[src/rtl/usb_wb_pkg.sv]
// Shared types and default widths for the USB Wishbone arbiter slice.
package usb_wb_pkg;

  typedef enum logic [1:0] {
    IDLE = 2'd0,
    BUSY = 2'd1,
    ERR  = 2'd2
  } arb_state_t;

  localparam int WB_AW  = 32;
  localparam int WB_DW  = 32;
  localparam int WDOG_W = 16;

endpackage

[src/rtl/usb_rr_pick.sv]
// Combinational round-robin picker: first requester scanning from last+1 modulo N.
module usb_rr_pick #(
  parameter int N  = 2,
  parameter int GW = $clog2(N)
) (
  input  logic [N-1:0]  req,
  input  logic [GW-1:0] last,
  output logic [GW-1:0] grant,
  output logic          valid
);

  logic [GW-1:0] idx;

  always_comb begin
    grant = '0;
    valid = 1'b0;
    idx   = '0;
    // The previous owner is visited last, so it only wins when nobody else asks.
    for (int i = 1; i <= N; i++) begin
      idx = GW'((int'(last) + i) % N);
      if (!valid && req[idx]) begin
        grant = idx;
        valid = 1'b1;
      end
    end
  end

endmodule

[src/rtl/usb_wb_arbiter.sv]
// Round-robin Wishbone classic arbiter in front of the usb_device slave port,
// with a per-transfer watchdog that aborts hung transfers with an error.
module usb_wb_arbiter
  import usb_wb_pkg::*;
#(
  parameter  int NUM_M   = 2,
  parameter  int AW      = WB_AW,
  parameter  int DW      = WB_DW,
  parameter  int TIMEOUT = 255,
  localparam int SW      = DW / 8,
  localparam int GW      = $clog2(NUM_M)
) (
  input  logic              i_wb_clk,
  input  logic              i_wb_rst_n,
  input  logic [NUM_M-1:0]    i_m_cyc,
  input  logic [NUM_M-1:0]    i_m_stb,
  input  logic [NUM_M-1:0]    i_m_we,
  input  logic [NUM_M*AW-1:0] i_m_adr,
  input  logic [NUM_M*DW-1:0] i_m_dat,
  input  logic [NUM_M*SW-1:0] i_m_sel,
  output logic [NUM_M-1:0]    o_m_ack,
  output logic [NUM_M-1:0]    o_m_err,
  output logic [DW-1:0]       o_m_dat,
  output logic              o_s_cyc,
  output logic              o_s_stb,
  output logic              o_s_we,
  output logic [AW-1:0]     o_s_adr,
  output logic [DW-1:0]     o_s_dat,
  output logic [SW-1:0]     o_s_sel,
  input  logic              i_s_ack,
  input  logic [DW-1:0]     i_s_dat,
  output logic [GW-1:0]     o_grant,
  output logic              o_busy
);

  arb_state_t        state;
  logic [GW-1:0]     grant;
  logic [GW-1:0]     last;
  logic [WDOG_W-1:0] wdog;
  logic [GW-1:0]     pick;
  logic              pick_vld;
  logic              fwd;
  logic              s_stb;
  logic              timeout_hit;

  usb_rr_pick #(
    .N  (NUM_M),
    .GW (GW)
  ) u_pick (
    .req   (i_m_cyc),
    .last  (last),
    .grant (pick),
    .valid (pick_vld)
  );

  // The owner's cyc gates everything so the slave sees cyc fall in the same cycle.
  always_comb begin
    fwd         = (state == BUSY) && i_m_cyc[grant];
    s_stb       = fwd && i_m_stb[grant];
    // wdog counts completed wait cycles, so this is the TIMEOUT-th unacked stb cycle.
    timeout_hit = s_stb && !i_s_ack && (wdog == WDOG_W'(TIMEOUT - 1));
  end

  assign o_s_cyc = fwd;
  assign o_s_stb = s_stb;
  assign o_s_we  = fwd && i_m_we[grant];
  assign o_s_adr = fwd ? i_m_adr[grant*AW +: AW] : '0;
  assign o_s_dat = fwd ? i_m_dat[grant*DW +: DW] : '0;
  assign o_s_sel = fwd ? i_m_sel[grant*SW +: SW] : '0;
  assign o_m_dat = i_s_dat;
  assign o_grant = grant;
  assign o_busy  = (state != IDLE);

  always_comb begin
    o_m_ack        = '0;
    o_m_err        = '0;
    o_m_ack[grant] = s_stb && i_s_ack;
    o_m_err[grant] = timeout_hit;
  end

  always_ff @(posedge i_wb_clk or negedge i_wb_rst_n) begin
    if (!i_wb_rst_n) begin
      state <= IDLE;
      grant <= '0;
      last  <= GW'(NUM_M - 1);
      wdog  <= '0;
    end else begin
      case (state)
        IDLE: begin
          if (pick_vld) begin
            grant <= pick;
            last  <= pick;
            wdog  <= '0;
            state <= BUSY;
          end
        end
        BUSY: begin
          if (!i_m_cyc[grant]) begin
            state <= IDLE;
          end else if (timeout_hit) begin
            state <= ERR;
          end else if (s_stb) begin
            wdog <= i_s_ack ? '0 : wdog + 1'b1;
          end
        end
        ERR: begin
          if (!i_m_cyc[grant]) state <= IDLE;
        end
        default: state <= IDLE;
      endcase
    end
  end

endmodule
[config.mk]
export PLATFORM = ihp-sg13g2
export DESIGN_NAME = usb_wb_arbiter
export DESIGN_NICKNAME = d
export VERILOG_FILES = /design/src/rtl/usb_wb_pkg.sv /design/src/rtl/usb_rr_pick.sv /design/src/rtl/usb_wb_arbiter.sv
export SDC_FILE = /design/constraint.sdc
export NUM_CORES = 1
export LEC_CHECK = 0
export BUFFER_PORTS_ARGS = -buffer_cell sg13g2_buf_2
export CAP_MARGIN = 25
export CORE_ASPECT_RATIO = 1.75
export CORE_MARGIN = 24
export CORE_UTILIZATION = 35
export CTS_BUF_LIST = sg13g2_buf_8
export CTS_CLUSTER_DIAMETER = 80
export DETAILED_ROUTE_END_ITERATION = 10
export MAX_ROUTING_LAYER = Metal4
export PLACE_DENSITY = 0.79
export SLEW_MARGIN = 0
export SYNTH_ARGS = -nofsm -noshare
export SYNTH_HDL_FRONTEND = slang
export SYNTH_SLANG_ARGS = --single-unit
[constraint.sdc]
create_clock -name i_wb_clk -period 1.8 [get_ports i_wb_clk]
set_input_delay 0.18 -clock i_wb_clk [delete_from_list [all_inputs] [get_ports i_wb_clk]]
set_output_delay 0.18 -clock i_wb_clk [all_outputs]
set_load 0.01 [all_outputs]
[ihp-sg13g2_excerpts/config.mk]
# Excerpt of ihp-sg13g2/config.mk
# A value set with ?= is a default, which the design's own settings replace.
export DONT_USE_CELLS += \
sg13g2_lgcp_1 \
sg13g2_sighold \
sg13g2_slgcp_1 \
sg13g2_dfrbp_2
export MIN_ROUTING_LAYER    ?= Metal2
export MAX_ROUTING_LAYER    ?= Metal5
[ihp-sg13g2_excerpts/tech.lef]
# Excerpt of ihp-sg13g2/lef/sg13g2_tech.lef
LAYER Metal1
  TYPE ROUTING ;
  DIRECTION HORIZONTAL ;
  PITCH 0.42 ;
  WIDTH 0.16 ;
END Metal1
LAYER Metal2
  TYPE ROUTING ;
  DIRECTION VERTICAL ;
  PITCH 0.48 ;
  WIDTH 0.20 ;
END Metal2
LAYER Metal3
  TYPE ROUTING ;
  DIRECTION HORIZONTAL ;
  PITCH 0.42 ;
  WIDTH 0.20 ;
END Metal3
LAYER Metal4
  TYPE ROUTING ;
  DIRECTION VERTICAL ;
  PITCH 0.48 ;
  WIDTH 0.20 ;
END Metal4
LAYER Metal5
  TYPE ROUTING ;
  DIRECTION HORIZONTAL ;
  PITCH 0.42 ;
  WIDTH 0.20 ;
END Metal5
# Excerpt of ihp-sg13g2/lef/sg13g2_stdcell.lef
SITE CoreSite
  CLASS CORE ;
  SIZE 0.48 BY 3.78 ;
END CoreSite
[ihp-sg13g2_excerpts/setRC.tcl]
# Excerpt of ihp-sg13g2/setRC.tcl
# Resistance in kohm and capacitance in pF, per um of wire. Final timing uses extracted values instead.
set_layer_rc -layer Metal2 -resistance 2.53519E-03 -capacitance 1.69121E-04
set_layer_rc -layer Metal3 -resistance 1.54329E-03 -capacitance 1.82832E-04
set_layer_rc -layer Metal4 -resistance 6.31424E-04 -capacitance 1.66454E-04
set_layer_rc -layer Metal5 -resistance 6.84051E-04 -capacitance 8.57431E-05
set_wire_rc -signal -resistance 2.07259E-03 -capacitance 1.73072E-04
set_wire_rc -clock -resistance 2.48603E-03 -capacitance 1.44812E-04
[ihp-sg13g2_excerpts/cells.lib]
/* Parts of the Liberty data used for synthesis and timing (excerpt, values as in the source).
   Cells: for some kinds of gate, the type with the most total area after synthesis of run 1. Some
   cells of the worst setup path after synthesis of run 1 are included. Some of that path's arcs
   have their delay table, with only the index points near the path's slews and loads. Of an arc's
   conditions, only those that set its delay on the path are kept. Further tables are examples, with
   their first few index points only. Other cells, attributes and tables are omitted. */
/* ihp-sg13g2/lib/sg13g2_stdcell_typ_1p20V_25C.lib */
library (sg13g2_stdcell_typ_1p20V_25C) {
  delay_model : table_lookup;
  capacitive_load_unit (1,pf);
  leakage_power_unit : "1pW";
  time_unit : "1ns";
  voltage_unit : "1V";
  input_threshold_pct_fall : 50;
  input_threshold_pct_rise : 50;
  nom_temperature : 25;
  nom_voltage : 1.2;
  output_threshold_pct_fall : 50;
  output_threshold_pct_rise : 50;
  slew_lower_threshold_pct_fall : 20;
  slew_lower_threshold_pct_rise : 20;
  slew_upper_threshold_pct_fall : 80;
  slew_upper_threshold_pct_rise : 80;
  operating_conditions (sg13g2_stdcell_typ_1p20V_25C) {
    process : 1;
    temperature : 25;
    voltage : 1.2;
  }
  power_lut_template (POWER_7x7ds1) {
    variable_1 : input_transition_time;
    variable_2 : total_output_net_capacitance;
  }
  lu_table_template (TIMING_DELAY_7x7ds1) {
    variable_1 : input_net_transition;
    variable_2 : total_output_net_capacitance;
  }
  power_lut_template (passive_POWER_7x1ds1) {
    variable_1 : input_transition_time;
  }
  cell (sg13g2_a21o_1) {
    area : 12.7008;
    pin (X) {
      direction : "output";
      function : "((A1*A2)+B1)";
      timing () {
        related_pin : "B1";
        timing_sense : positive_unate;
        timing_type : combinational;
        when : "(A1 * !A2)";
        cell_fall (TIMING_DELAY_7x7ds1) {
          index_1 ("0.0186, 0.0966");
          index_2 ("0.001, 0.0234, 0.039");
          values ( \
            "0.0901402, 0.154753, 0.190701", \
            "0.12255, 0.187535, 0.223801" \
          );
        }
      }
    }
    pin (A1) {
      direction : "input";
      capacitance : 0.00271758;
    }
    pin (A2) {
      direction : "input";
      capacitance : 0.00280734;
    }
    pin (B1) {
      direction : "input";
      capacitance : 0.00263163;
    }
  }
  cell (sg13g2_a21oi_1) {
    area : 9.072;
    cell_leakage_power : 114.477;
    pin (Y) {
      direction : "output";
      function : "!((A1*A2)+B1)";
      internal_power () {
        related_pin : "B1";
        rise_power (POWER_7x7ds1) {
          index_1 ("0.0186, 0.0966, 0.174");
          index_2 ("0.001, 0.0234");
          values ( \
            "0.00220478, 0.00264468", \
            "0.00214634, 0.00240001", \
            "0.00229774, 0.00232475" \
          );
        }
      }
    }
    pin (A1) {
      direction : "input";
      capacitance : 0.00301392;
    }
    pin (A2) {
      direction : "input";
      capacitance : 0.00304949;
    }
    pin (B1) {
      direction : "input";
      capacitance : 0.00287829;
    }
  }
  cell (sg13g2_buf_1) {
    area : 7.2576;
    cell_leakage_power : 110.317;
    pin (X) {
      direction : "output";
      function : "A";
    }
    pin (A) {
      direction : "input";
      capacitance : 0.00226339;
    }
  }
  cell (sg13g2_dfrbpq_1) {
    area : 48.9888;
    cell_leakage_power : 510.516;
    pin (Q) {
      direction : "output";
      function : "IQ";
      timing () {
        related_pin : "CLK";
        timing_sense : non_unate;
        timing_type : rising_edge;
        cell_rise (TIMING_DELAY_7x7ds1) {
          index_1 ("0.0186, 0.0966");
          index_2 ("0.001, 0.0234, 0.039");
          values ( \
            "0.156312, 0.221556, 0.264872", \
            "0.193883, 0.259702, 0.303134" \
          );
        }
      }
    }
    pin (CLK) {
      direction : "input";
      capacitance : 0.00276968;
      internal_power () {
        rise_power (passive_POWER_7x1ds1) {
          index_1 ("0.0186, 0.0966");
          values ( \
            "0.0110468, 0.0106605" \
          );
        }
      }
    }
    pin (D) {
      direction : "input";
      capacitance : 0.00141962;
    }
    pin (RESET_B) {
      direction : "input";
      capacitance : 0.00508666;
    }
    ff (IQ,IQN) {
      clear : "RESET_B'";
      clocked_on : "CLK";
      next_state : "D";
    }
  }
  cell (sg13g2_inv_1) {
    area : 5.4432;
    cell_leakage_power : 63.0032;
    pin (Y) {
      direction : "output";
      function : "!(A)";
    }
    pin (A) {
      direction : "input";
      capacitance : 0.00286745;
    }
  }
  cell (sg13g2_mux2_1) {
    area : 18.144;
    pin (X) {
      direction : "output";
      function : "(!S*A0)+(S*A1)";
      timing () {
        related_pin : "S";
        timing_sense : positive_unate;
        timing_type : combinational;
        when : "(!A0 * A1)";
        cell_fall (TIMING_DELAY_7x7ds1) {
          index_1 ("0.0186, 0.0966");
          index_2 ("0.001, 0.0234, 0.039");
          values ( \
            "0.108231, 0.174103, 0.210186", \
            "0.13872, 0.20482, 0.241274" \
          );
        }
      }
    }
    pin (A0) {
      direction : "input";
      capacitance : 0.00278055;
    }
    pin (A1) {
      direction : "input";
      capacitance : 0.00288461;
    }
    pin (S) {
      direction : "input";
      capacitance : 0.00505031;
    }
  }
  cell (sg13g2_nand2_1) {
    area : 7.2576;
    pin (Y) {
      direction : "output";
      function : "!(A*B)";
      timing () {
        related_pin : "B";
        timing_sense : negative_unate;
        timing_type : combinational;
        cell_fall (TIMING_DELAY_7x7ds1) {
          index_1 ("0.0966, 0.174");
          index_2 ("0.001, 0.0234, 0.039");
          values ( \
            "0.0596944, 0.16506, 0.229528", \
            "0.0739712, 0.196359, 0.264002" \
          );
        }
      }
    }
    pin (A) {
      direction : "input";
      capacitance : 0.00288593;
    }
    pin (B) {
      direction : "input";
      capacitance : 0.00297812;
    }
  }
  cell (sg13g2_nor2b_1) {
    area : 9.072;
    cell_leakage_power : 130.258;
    pin (Y) {
      direction : "output";
      function : "!(A+!B_N)";
    }
    pin (A) {
      direction : "input";
      capacitance : 0.00292348;
    }
    pin (B_N) {
      direction : "input";
      capacitance : 0.00226593;
    }
  }
}
## After elaboration in Yosys (flattened, before gate mapping)

Cells that the tools add are included.
W data, S select, Z words.

- Output and inout port bits: 109
- Bits in registers: 20
- Bits of input ports: 177
- Bits in latches: 0
- Memory bits (read-only): 0
- RAM bits: 0
- Word-level logic and storage cells: 71
- Memories kept: 0

- $add $sub $neg: 3
- Eq/ne operators: 9
- Multiplexer cells: 30
- Divide/modulo/power cells: 0
- Bitwise logic cells: 2
- Reduce and logical (&&, ||, !) cells: 16
- Multipliers: 0
- Shifts and indexed selects: 3
- Order comparisons: 4

Operators by type and width:

| operator | count |
|---|---|
| $shiftx A64 B7 Y32 | 2 |
| $mux W16 | 5 |
| $mux W32 | 2 |
| $pmux W16 S2 | 1 |
| $add A16 B1 Y16 const B | 1 |
| $eq A16 B8 Y1 const B | 1 |
| $mux W1 | 15 |
| $logic_and A1 B1 Y1 | 8 |
| $mux W2 | 4 |
| $ne A2 B2 Y1 const B | 4 |
| $shiftx A8 B4 Y4 | 1 |
| $lt A1 B2 Y1 const B | 3 |
| $pmux W2 S3 | 1 |
| $reduce_and A5 Y1 | 1 |
| $and A2 B2 Y2 | 2 |
| $mux W4 | 1 |
| $reduce_bool A2 Y1 | 2 |
| $ne A3 B3 Y1 const B | 1 |
| $reduce_and A3 Y1 | 1 |
| $add A1 B1 Y1 const B | 2 |
| $eq A2 B1 Y1 const B | 1 |
| $eq A2 B2 Y1 const B | 1 |
| $logic_not A1 Y1 | 2 |
| $logic_not A2 Y1 | 1 |
| 4 further kinds | 4 |

## Depth between registers and ports, before layout

Gate-level depths: netlist of run 1.

- Depth after elaboration: 9
- Gate-level depth with buffers: 7
- Depth with buffers taken out: 5

## Hierarchy

From an unflattened synthesis of run 1, not the netlist that was laid out.

- Cell total of the unflattened synthesis: 413
- Area, all modules: 4401.4 µm²

By module, submodules not included:

| module | instances | cells each | area an instance (µm²) |
|---|---|---|---|
| usb_wb_arbiter | 1 | 410 | 4377.8 |
| usb_rr_pick | 1 | 3 | 23.6 |

## Worst setup path after synthesis of run 1

Ideal clock, no wire load.

- Path kind: register -> register
- Start: reg wdog[0]
- End: reg wdog[15]
- Clock period less this slack: 1.188 ns
- Path buffers: 0
- Arrival: 1.069 ns
- Stages on the path, launching flop included: 6
- Path slack: 0.612 ns
- Library setup time: 0.119 ns
- Cells stage by stage: dfrbpq_1 > nand4_1 > nor4_2 > nand2_1 > mux2_1 > a21o_1

- Cells in the longest elaborated chain, start to end: 6

Ends and longest elaborated chain:

| what | RTL line | RTL |
|---|---|---|
| start, declared | usb_wb_arbiter.sv:39 | `logic [WDOG_W-1:0] wdog;` |
| start signal, assigned | usb_wb_arbiter.sv:103 | `wdog <= i_s_ack ? '0 : wdog + 1'b1;` |
| $add A16 B1 Y16 | usb_wb_arbiter.sv:103 |  |
| $mux W16 | usb_wb_arbiter.sv:103 |  |
| $mux W16 | usb_wb_arbiter.sv:102 | `end else if (s_stb) begin` |
| $mux W16 | usb_wb_arbiter.sv:100 | `end else if (timeout_hit) begin` |
| $mux W16 | usb_wb_arbiter.sv:98 | `if (!i_m_cyc[grant]) begin` |
| $pmux W16 S2 | usb_wb_arbiter.sv:88 | `case (state)` |

Several ways; a longest one is shown, not always the timed one. The select of a mux whose other input is x is not followed.
A chain may end at the register's enable or synchronous reset.

## Final worst setup path of run 1

- Start: reg grant, in the netlist o_grant
- End: out o_s_dat[13]

- Cells in the longest elaborated chain, start to end: 4

Ends and longest elaborated chain:

| what | RTL line | RTL |
|---|---|---|
| start, declared | usb_wb_arbiter.sv:37 | `logic [GW-1:0] grant;` |
| start signal, assigned | usb_wb_arbiter.sv:91 | `grant <= pick;` |
| parallel branches: the longest is 3 deep, another holds $shiftx A64 B7 Y32 | - |  |
| $mux W32 * | usb_wb_arbiter.sv:68 | `assign o_s_dat = fwd ? i_m_dat[grant*DW +: DW] : '0;` |
| end, declared | usb_wb_arbiter.sv:28 | `output logic [DW-1:0] o_s_dat,` |

Mark *: on every way between the ends. The select of a mux whose other input is x is not followed.

## The excerpt's cells in the synthesized netlist of run 1

Instances and area:

| cell type | count | area of all instances (µm²) |
|---|---|---|
| dfrbpq_1 | 20 | 979.8 |
| a21oi_1 | 86 | 780.2 |
| nor2b_1 | 70 | 635.0 |
| buf_1 | 56 | 406.4 |
| inv_1 | 19 | 103.4 |
| mux2_1 | 5 | 90.7 |
| nand2_1 | 12 | 87.1 |
| a21o_1 | 2 | 25.4 |
| other types (18) | 148 | 1295.2 |
| all cells | 418 | 4403.2 |

## Cell delays on the worst setup path before layout of run 1

Ideal clock, no wire load.

- Path kind: register -> register
- Clock arrival at the launching flip-flop: 0.0000 ns

Arc by arc:

| cell type | timing arc | edges | input transition (ns) | load (pF) | cell delay (ns) | output arrival (ns) |
|---|---|---|---|---|---|---|
| dfrbpq_1 | CLK -> Q | rise -> rise | 0.0000 | 0.0264 | 0.2206 | 0.2206 |
| nand4_1 | B -> Y | rise -> fall | 0.1149 | 0.0255 | 0.3051 | 0.5258 |
| nor4_2 | B -> Y | fall -> rise | 0.3074 | 0.0097 | 0.2241 | 0.7499 |
| nand2_1 | B -> Y | rise -> fall | 0.1636 | 0.0050 | 0.0935 | 0.8434 |
| mux2_1 | S -> X | fall -> fall | 0.0575 | 0.0026 | 0.1281 | 0.9715 |
| a21o_1 | B1 -> X | fall -> fall | 0.0342 | 0.0014 | 0.0978 | 1.0693 |

- Arrival: 1.0693 ns
- Data required time: 1.6811 ns
- Path slack: 0.6118 ns

==> reports/metrics.csv, run 1 <==
stage;metric;value;unit
yosys;synth.most_common_cell;a21oi_1;
timing;fin_ws;0.243;ns
critical_path;critPathTopFamily;buffers and inverters;
timing;setup_tns;0;ns
placed_design;portBuffers;221;
floorplanning;num_tap_cells;0;
floorplanning;core;12100;sq um
critical_path;critPathLaunchType;flip-flop;
critical_path;critPathSlowestCell;dfrbpq_1;
yosys;yosysSeqAreaShare;0.223;
cts;htree_levels;2;
critical_path;cp_data_arrival_time;1.38;ns
yosys;yosysTopAreaCell;dfrbpq_1;
yosys;syn_inst;418;
routing;avgViaCountPerCell;5.33;
power_and_ir_drop;p_leak;394;nW
cells_and_area;area_growth;45.5;%
floorplanning;floorplan.initialDensity;0.363;
job;maxCapViolCount;0;
yosys;avgSynthCellArea;10.5;sq um
yosys;synth_ff_type;dfrbpq_1;
timing;final.min_clock_period;1.56;ns
critical_path;required;1.62;ns
power_and_ir_drop;pwr-share-clk;0.111;
cts;cts.repair.resized;0;
timing;hold_viol;0;
cts;post-cts-setup-buffers;0;
hold_path;hp-class;in -> reg;
power_and_ir_drop;p_switching;1.22;mW
floorplanning;ios;286;
placed_design;gp_congestion;0.820;
timing;finalCritPeriodShare;0.865;
routing;drcViolationCount;0;
yosys;synth_warnings;1;
routing;dr.pass1.iters;4;
floorplanning;die_area;26100;sq um
power_and_ir_drop;swShare;0.425;
timing;rsz0062_at_grt;false;
critical_path;worstSetupPathType;reg -> out;
placed_design;pre_cts_ws;0.390;ns
critical_path;slowest_delay;0.23;ns
cts;numCtsBuffers;5;
routing;wl_per_cell;27.8;um
floorplanning;fp.dieW;133;um
critical_path;critPathBufInv;4;
grt;grt_max_degree;9;
timing;tightest_slew;0.365;ns
grt;antenna_found_initial;0;
routing;routed_wl;17500;um
yosys;synth_cell_types;26;
timing;max_freq;0.642;GHz
routing;wl_metal3;7880;um
grt;grt_pass1_wl;25000;um
floorplanning;die_h;196;um
cts;clk_transition_reported_paths;0.03;ns
yosys;syn_nets;595;
yosys;netlist_top_cells_area;dfrbpq_1 22%, a21oi_1 18%, nor2b_1 14%;
yosys;synth_seq_cells;20;
critical_path;path_cells;mux2_1, nand2_1, buf_4, buf_2, buf_1, nor2_1, buf_2;
grt;gr-usage-all-layers;0.124;
cts;clk_path_buf_depth;2;
power_and_ir_drop;combPwrFrac;0.608;
routing;wl_metal4;934;um
routing;wl_metal2;8700;um
cts;clock_sinks;20;
critical_path;crit_path_end_kind;output pin;
timing;setup_viol;0;
grt;grt_pass1_vias;3386;
timing;drv_fanout;0;
critical_path;cpMostUsedCell;buf_2;
yosys;synth_top_area_share;0.223;
run_status;outcome;complete, no violations;
cells_and_area;nets;809;
yosys;synth_area;4400;sq um
power_and_ir_drop;seq_power_share;0.281;
yosys;yosys-top-cells-count;86 x a21oi_1, 83 x nor2_1, 70 x nor2b_1;
timing;fin_skew;0.000395;ns
cts;clock_latency;0.14;ns
timing;slew_headroom;0.854;
placed_design;placed_cells;625;
floorplanning;rows;38;
cells_and_area;drive_gt1_frac;0.370;
power_and_ir_drop;p_total;2.88;mW
cts;cts-root-buf;buf_8;
timing;hold_ws;0.229;ns
critical_path;crit_fanout;8;
cts;cts_hold_buf;0;
power_and_ir_drop;p_int;1.66;mW
power_and_ir_drop;p_per_area;449;nW/um^2
grt;gr-total-overflow;0;
routing;num_vias;3360;
routing;drtIter0Drc;214;
routing;ant_nets;0;
cells_and_area;antennaDiodeCount;0;
cells_and_area;stdcell_count;630;
power_and_ir_drop;ir_worst_vdd;4050;uV
cts;cts_tree;done;
placed_design;place_hpwl;15700;um
timing;slew_violations;0;
per-layer routing:
metal,vias up,part of all wire,global-route usage
Metal1,1789,-,-
Metal5,-,0,-
Metal3,117,0.45,0.141
Metal4,0,0.053,0.0103
Metal2,1454,0.50,0.215
logic make-up (layout without fill, tap and decap cells):
kind of cell           after synthesis  in the layout  synth area share
AOI/OAI and AO/OA                  108            108             0.229
buffers and inverters               78            290             0.128
DFF                                 20             20             0.223
muxes                                5              5            0.0206
and+or+nand+nor                    207            207             0.401
final cells by class:
cell class / instances / area, sq um
clock buffers: 5 / 118
fillers: 746 / 5730
inverters: 19 / 103
multi-input cells: 320 / 2860
flip-flops and latches: 20 / 980
repair buffers: 266 / 2340
through the flow:
stage,utilization,instance area [sq um]
after floorplan,-,4400
after global placement,0.518,6280
after detailed placement,0.518,6290
after CTS,0.528,6410
after global routing,0.528,6410
final,0.528,6410
state kept, by name (all words and copies together) (netlist names):
register	flops
last	1
state	2
o_grant	1
wdog	16
cell usage in the layout (no fill, tap or decap), types with 11 or more instances in the layout:
master,n
inv_1,19
buf_1,41
o21ai_1,11
a21oi_1,86
buf_2,224
nor2b_1,70
nor2_1,83
nand2_1,12
dfrbpq_1,20
final timing paths:
path / startpoint / endpoint / slack [ns] / cells after the start
setup / recovery: o_grant$_DFFE_PN0P_ / o_s_dat[13] / 0.24 / 7
hold / removal: i_m_cyc[0] / o_grant$_DFFE_PN0P_ / 0.23 / 2
setup reg to reg: wdog[8]$_DFFE_PN0P_ / wdog[2]$_DFFE_PN0P_ / 0.43 / 6
hold reg to reg: last$_DFFE_PN1P_ / last$_DFFE_PN1P_ / 0.29 / 1
max in group asynchronous: i_wb_rst_n / wdog[15]$_DFFE_PN0P_ / 1.11 / 3
min in group asynchronous: i_wb_rst_n / wdog[12]$_DFFE_PN0P_ / 0.30 / 1
power groups by stage:
stage               Clock, mW  Combinational (mW)  Sequential (mW)
finish                  0.320                1.75            0.808
global route            0.342                1.95            0.822
CTS                     0.324                1.75            0.808
detailed placement          0                1.75            0.814
global placement            0                1.69            0.808
floorplan                   0                1.04            0.791
(Power assumes the default switching activity.)
==> run 2: changes to the inputs <==
Settings changed: CELL_PAD_IN_SITES_DETAIL_PLACEMENT set to 1, CELL_PAD_IN_SITES_GLOBAL_PLACEMENT set to 1, CORE_MARGIN 24 to 17, CORE_UTILIZATION 35 to 27, PLACE_DENSITY 0.79 to 0.94.
==> run 2 against run 1 <==
  * Combinational power up 3%
  * Non-clock buffer count down 1
  * Register-to-register slack lost 0.08 ns
  * Sequential share of layout area about the same
  * Critical endpoint is now o_s_dat[4]
  * Largest power group unchanged
  * Highest routed layer unchanged
==> reports/metrics.csv, run 2 (same netlist as run 1, synthesis figures left out) <==
stage;metric;value;unit;change
cts;numCtsBuffers;5;;unchanged
floorplanning;num_tap_cells;0;;unchanged
grt;grt_max_degree;9;;unchanged
timing;finalCritPeriodShare;0.901;;+0.0356
routing;wl_metal3;7070;um;-10%
cells_and_area;reg.largest.list;wdog (16), state (2);;
floorplanning;core;16000;sq um;+32%
routing;wl_metal2;10600;um;+22%
floorplanning;fp.dieW;131;um;-1.7%
placed_design;pre_cts_ws;0.357;ns;-0.0325 ns
routing;drcViolationCount;0;;unchanged
timing;slew_violations;0;;unchanged
timing;setup_tns;0;ns;unchanged
power_and_ir_drop;p_per_area;458;nW/um^2;+2.0%
cells_and_area;area_growth;45.1;%;
placed_design;place_hpwl;16400;um;+4.5%
timing;hold_ws;0.214;ns;-0.0150 ns
hold_path;hp-class;in -> reg;;
cells_and_area;filler_cell_count;1346;;+80%
grt;antenna_found_initial;0;;unchanged
cells_and_area;final_cell_area;6390;sq um;-0.28%
critical_path;rrSetupSlack;0.35;ns;-0.08 ns
cts;post-cts-setup-buffers;0;;unchanged
timing;tightest_slew;0.317;ns;-0.0480 ns
power_and_ir_drop;combPwrFrac;0.613;;+0.005
cts;cts_tree;done;;
power_and_ir_drop;p_leak;551;nW;+40%
timing;final.min_clock_period;1.62;ns;+0.0641 ns
routing;avgViaCountPerCell;5.67;;+6.3%
timing;fin_skew;0.00362;ns;+0.00322 ns
run_status;outcome;complete, no violations;;
critical_path;crit_path_end_kind;output pin;;
power_and_ir_drop;pwr-share-clk;0.112;;about the same
cts;clk_path_buf_depth;2;;unchanged
floorplanning;ios;286;;unchanged
timing;slew_headroom;0.874;;+0.0191
routing;wl_metal4;931;um;-0.32%
placed_design;portBuffers;221;;unchanged
routing;num_vias;3567;;+6.2%
timing;setup_viol;0;;unchanged
floorplanning;floorplan.initialDensity;0.276;;-0.0871
floorplanning;die_area;26500;sq um;+1.6%
cts;htree_levels;2;;unchanged
placed_design;gp_congestion;0.797;;-2.8%
critical_path;r2r_cells;6;;unchanged
cells_and_area;drive_gt1_frac;0.366;;-0.00418
timing;hold_viol;0;;unchanged
job;maxCapViolCount;0;;unchanged
floorplanning;die_h;203;um;+3.3%
power_and_ir_drop;p_switching;1.28;mW;+4.8%
routing;drtIter0Drc;179;;-16%
critical_path;reg2reg_to;wdog[9]$_DFFE_PN0P_;;
timing;max_freq;0.617;GHz;-4.0%
cts;clk_transition_reported_paths;0.03;ns;about the same
critical_path;required;1.62;ns;about the same
routing;ant_nets;0;;unchanged
cells_and_area;largest_reg_flops;16;;unchanged
cts;clock_sinks;20;;unchanged
routing;dr.pass1.iters;4;;unchanged
critical_path;critPathLaunchType;flip-flop;;
critical_path;cp-endpoint;o_s_dat[4];;
power_and_ir_drop;seq_power_share;0.275;;-0.006
cts;clock_latency;0.14;ns;about the same
cells_and_area;regMostFlops;wdog;;
critical_path;worstSetupPathType;reg -> out;;
cts;cts-root-buf;buf_8;;
placed_design;placed_cell_area;6270;sq um;-0.29%
routing;wl_per_cell;29.6;um;+6.3%
grt;gr-total-overflow;0;;unchanged
critical_path;cp_data_arrival_time;1.44;ns;+0.06 ns
critical_path;crit_fanout;8;;unchanged
grt;grt_pass1_vias;3568;;+5.4%
critical_path;r2r_start;wdog[6]$_DFFE_PN0P_;;
timing;rsz0062_at_grt;false;;
critical_path;crit_path_start;state[0]$_DFFE_PN0P_;;
routing;top_layer_used;Metal4;;
power_and_ir_drop;p_int;1.65;mW;-0.54%
cts;cts.repair.resized;0;;unchanged
timing;fin_ws;0.179;ns;-0.0641 ns
cells_and_area;layout_common_cells;222 x buf_2, 86 x a21oi_1, 83 x nor2_1;;
grt;gr-usage-all-layers;0.130;;+0.00604
cts;cts_hold_buf;0;;unchanged
power_and_ir_drop;swShare;0.438;;+0.0128
cells_and_area;antennaDiodeCount;0;;unchanged
timing;drv_fanout;0;;unchanged
grt;grt_pass1_wl;27200;um;+8.5%
cells_and_area;nets;808;;-0.12%
cells_and_area;layout_commonest_cell;buf_2;;
power_and_ir_drop;p_total;2.93;mW;+1.7%
power_and_ir_drop;ir_worst_vdd;4710;uV;+16%
floorplanning;rows;44;;+16%
routing;routed_wl;18600;um;+6.1%
[run 2: layer usage]
metal / vias up / global-route usage
Metal1: 1789 / -
Metal2: 1637 / 0.265
Metal3: 141 / 0.120
Metal4: 0 / 0.00656
Metal5: - / -
[run 2: layout make-up]
cell class,instances,area [sq um],area share
repair buffers,265,2330,0.364
flip-flops and latches,20,980,0.153
inverters,19,103,0.0162
clock buffers,5,118,0.0185
multi-input cells,320,2860,0.448
[run 2: power by group through the flow]
stage | sequential, mW | combinational [mW] | clock, mW
2_1_floorplan | 0.791 | 1.04 | 0
3_3_place_gp | 0.803 | 1.69 | 0
3_5_place_dp | 0.811 | 1.79 | 0
4_1_cts | 0.805 | 1.80 | 0.332
5_1_grt | 0.817 | 1.98 | 0.348
6_report | 0.804 | 1.80 | 0.328
[run 2: worst min path at each step]
stage | depth (start not counted) | start | end
6_report | 2 | i_m_cyc[0] | o_grant$_DFFE_PN0P_
5_1_grt | 2 | i_m_cyc[0] | o_grant$_DFFE_PN0P_
4_1_cts | 2 | i_m_cyc[0] | o_grant$_DFFE_PN0P_
3_5_place_dp | 1 | last$_DFFE_PN1P_ | last$_DFFE_PN1P_
3_3_place_gp | 1 | last$_DFFE_PN1P_ | last$_DFFE_PN1P_
2_1_floorplan | 1 | last$_DFFE_PN1P_ | last$_DFFE_PN1P_
[run 2: through the flow]
step,util,cells
global placement,0.393,624
detailed placement,0.393,624
finish,0.400,629
global route,0.400,629
floorplan,-,418
CTS,0.400,629
[run 2: worst max-delay path, cell delays in order, from the launching register on]
cell and delay [ns]:
dfrbpq_1 0.19, nor2b_1 0.21, nand2_1 0.26, buf_1 0.21
buf_1 0.20, nor2_1 0.12, buf_2 0.11
==> run 3: changes to the inputs <==
Settings changed: ABC_AREA set to 1, CORE_UTILIZATION 27 to 25, PLACE_DENSITY 0.94 to 0.92, SKIP_CTS_REPAIR_TIMING set to 1.
==> run 3 against run 2 <==
  * Sequential share of layout area grew 0.66 points
  * Routed wire length shrank 4.3%
  * Largest cell class unchanged
  * Critical path type unchanged
  * Die area grew 1.4%
  * Hold slack gained 0.075 ns
  * Maximum frequency shrank 0.82%
  * Setup slack lost 0.013 ns
  * Total power shrank 5.4%
==> reports/metrics.csv, run 3 <==
stage;metric;value;unit;change
cells_and_area;antennaDiodeCount;0;;unchanged
cts;clk_path_buf_depth;2;;unchanged
floorplanning;fp.dieW;131;um;+0.65%
critical_path;crit_fanout;8;;unchanged
grt;grt_pass1_vias;3415;;-4.3%
placed_design;portBuffers;221;;unchanged
grt;antenna_found_initial;0;;unchanged
routing;dr.pass1.iters;4;;unchanged
critical_path;r2r_cells;12;;+6
power_and_ir_drop;p_leak;578;nW;+4.8%
critical_path;critPathSlowestCell;dfrbpq_1;;
floorplanning;num_tap_cells;0;;unchanged
yosys;synth_cell_types;22;;-15%
cells_and_area;filler_cell_count;1364;;+1.3%
grt;gr-total-overflow;0;;unchanged
cts;numCtsBuffers;5;;unchanged
grt;grt_pass1_wl;25700;um;-5.4%
critical_path;cp_data_arrival_time;1.45;ns;about the same
cts;clock_sinks;20;;unchanged
yosys;yosysSeqAreaShare;0.236;;+0.0136
cells_and_area;largest_reg_flops;16;;unchanged
critical_path;reg2reg_to;wdog[9]$_DFFE_PN0P_;;
critical_path;r2r_start;o_grant$_DFFE_PN0P_;;
critical_path;critPathLaunchType;flip-flop;;
floorplanning;core;16100;sq um;+1.0%
routing;num_vias;3430;;-3.8%
routing;drtIter0Drc;179;;unchanged
timing;rsz0062_at_grt;false;;
power_and_ir_drop;ir_worst_vdd;11900;uV;+150%
critical_path;critPathBufInv;6;;+3
critical_path;cpMostUsedCell;buf_2;;
yosys;synth_seq_cells;20;;unchanged
power_and_ir_drop;p_per_area;453;nW/um^2;-1.3%
critical_path;crit_path_end_kind;output pin;;
cells_and_area;area_growth;47.6;%;
floorplanning;floorplan.initialDensity;0.257;;-0.0185
cells_and_area;layout_commonest_cell;buf_2;;
grt;gr-usage-all-layers;0.121;;-0.00838
yosys;syn_nets;602;;+1.2%
timing;hold_ws;0.289;ns;+0.0746 ns
yosys;synth_warnings;1;;unchanged
yosys;synth_ff_type;dfrbpq_1;;
job;maxCapViolCount;0;;unchanged
timing;tightest_slew;0.233;ns;-0.0835 ns
floorplanning;die_area;26900;sq um;+1.4%
critical_path;critPathTopFamily;buffers and inverters;;
routing;ant_nets;0;;unchanged
power_and_ir_drop;p_total;2.77;mW;-5.4%
timing;slew_headroom;0.907;;+0.0333
timing;slew_violations;0;;unchanged
cells_and_area;post-route-util;0.380;;-0.0204
timing;fin_skew;0.00274;ns;-0.000873 ns
grt;grt_max_degree;9;;unchanged
critical_path;crit_path_start;o_grant$_DFFE_PN0P_;;
cts;clock_latency;0.14;ns;about the same
floorplanning;ios;286;;unchanged
cells_and_area;drive_gt1_frac;0.376;;+0.00993
routing;routed_wl;17800;um;-4.3%
critical_path;rrSetupSlack;0.24;ns;-0.11 ns
critical_path;required;1.62;ns;about the same
yosys;syn_inst;425;;+1.7%
timing;setup_viol;0;;unchanged
critical_path;path_cells;buf_2, buf_1, buf_2, buf_2, buf_2, nand2_1, a21oi_1, buf_2;;
floorplanning;rows;44;;unchanged
cells_and_area;nets;810;;+0.25%
run_status;outcome;complete, no violations;;
yosys;synth_area;4150;sq um;-5.8%
critical_path;slowest_delay;0.26;ns;about the same
timing;finalCritPeriodShare;0.908;;+0.00747
yosys;avgSynthCellArea;9.76;sq um;-7.3%
timing;max_freq;0.612;GHz;-0.82%
critical_path;worstSetupPathType;reg -> out;;
routing;avgViaCountPerCell;5.44;;-4.1%
cts;cts_tree;done;;
routing;wl_per_cell;28.2;um;-4.6%
cts;clk_transition_reported_paths;0.03;ns;about the same
critical_path;crit_cells;8;;+2
placed_design;pre_cts_ws;0.127;ns;-0.230 ns
timing;drv_fanout;0;;unchanged
yosys;synth_top_area_share;0.290;;+0.0678
placed_design;placed_cells;626;;+0.32%
floorplanning;die_h;204;um;+0.73%
timing;final.min_clock_period;1.63;ns;+0.0134 ns
yosys;netlist_top_cells_area;nand2_1 29%, dfrbpq_1 24%, a21oi_1 17%;;
timing;hold_viol;0;;unchanged
cells_and_area;reg.largest.list;wdog (16), state (2);;
cts;cts-root-buf;buf_8;;
critical_path;cp-endpoint;o_s_dat[28];;
placed_design;place_hpwl;15700;um;-4.1%
yosys;yosysTopAreaCell;nand2_1;;
timing;fin_ws;0.165;ns;-0.0135 ns
cells_and_area;layout_common_cells;225 x buf_2, 166 x nand2_1, 80 x a21oi_1;;
yosys;synth.most_common_cell;nand2_1;;
cts;htree_levels;2;;unchanged
cells_and_area;stdcell_count;631;;+0.32%
cells_and_area;regMostFlops;wdog;;
yosys;yosys-top-cells-count;166 x nand2_1, 80 x a21oi_1, 53 x buf_1;;
routing;drcViolationCount;0;;unchanged
placed_design;gp_congestion;0.788;;-1.2%
hold_path;hp-class;in -> async;;
run 3: changes by cell type after synthesis, moves of 4 or more:
cell	delta
a21oi_1	-6
a22oi_1	-5
and2_1	-6
inv_1	+10
mux2_1	-4
nand2_1	+154
nor2_1	-59
nor2b_1	-68
nor3_1	+9
o21ai_1	-4
or2_1	-5
run 3: worst min-delay path by stage:
| stage | end | slack [ns] | depth (start not counted) |
|---|---|---|---|
| 3_5_place_dp | wdog[15]$_DFFE_PN0P_ | 0.29 | 2 |
| 3_3_place_gp | wdog[13]$_DFFE_PN0P_ | 0.28 | 2 |
| 4_1_cts | wdog[10]$_DFFE_PN0P_ | 0.29 | 1 |
| 2_1_floorplan | wdog[13]$_DFFE_PN0P_ | 0.27 | 2 |
| 5_1_grt | wdog[10]$_DFFE_PN0P_ | 0.30 | 1 |
| 6_report | wdog[10]$_DFFE_PN0P_ | 0.29 | 1 |
run 3: cell families after synthesis:
kind of cell / Yosys count / synth area share
AND/OR/NAND/NOR: 225 / 0.414
AO/OA/AOI/OAI: 91 / 0.201
buffers and inverters: 88 / 0.145
flip-flops: 20 / 0.236
multiplexers: 1 / 0.00437
run 3: layout make-up:
type                    count  area (sq um)  area share
multi-input cells         317          2570       0.420
clock buffers               5           118      0.0193
inverters                  32           183      0.0299
flip-flops and latches     20           980       0.160
repair buffers            257          2270       0.371
run 3: metal layers:
layer	GRT usage	share of wire	routed length, um
Metal4	0.00331	0.040	703
Metal2	0.237	0.54	9640
Metal3	0.123	0.42	7450
Metal5	-	0	0
run 3: stage by stage:
stage | instance area, sq um | setup TNS, ns
floorplan | 4150 | 0
global placement | 6000 | 0
CTS | 6120 | -0.105
global route | 6120 | 0
detailed placement | 6000 | 0
finish | 6120 | 0
run 3: where the power goes:
part / internal, mW / total, mW / switching, mW
registers: 0.689 / 0.725 / 0.0367
logic: 0.625 / 1.72 / 1.09
clock network: 0.204 / 0.326 / 0.121
total: 1.52 / 2.77 / 1.25
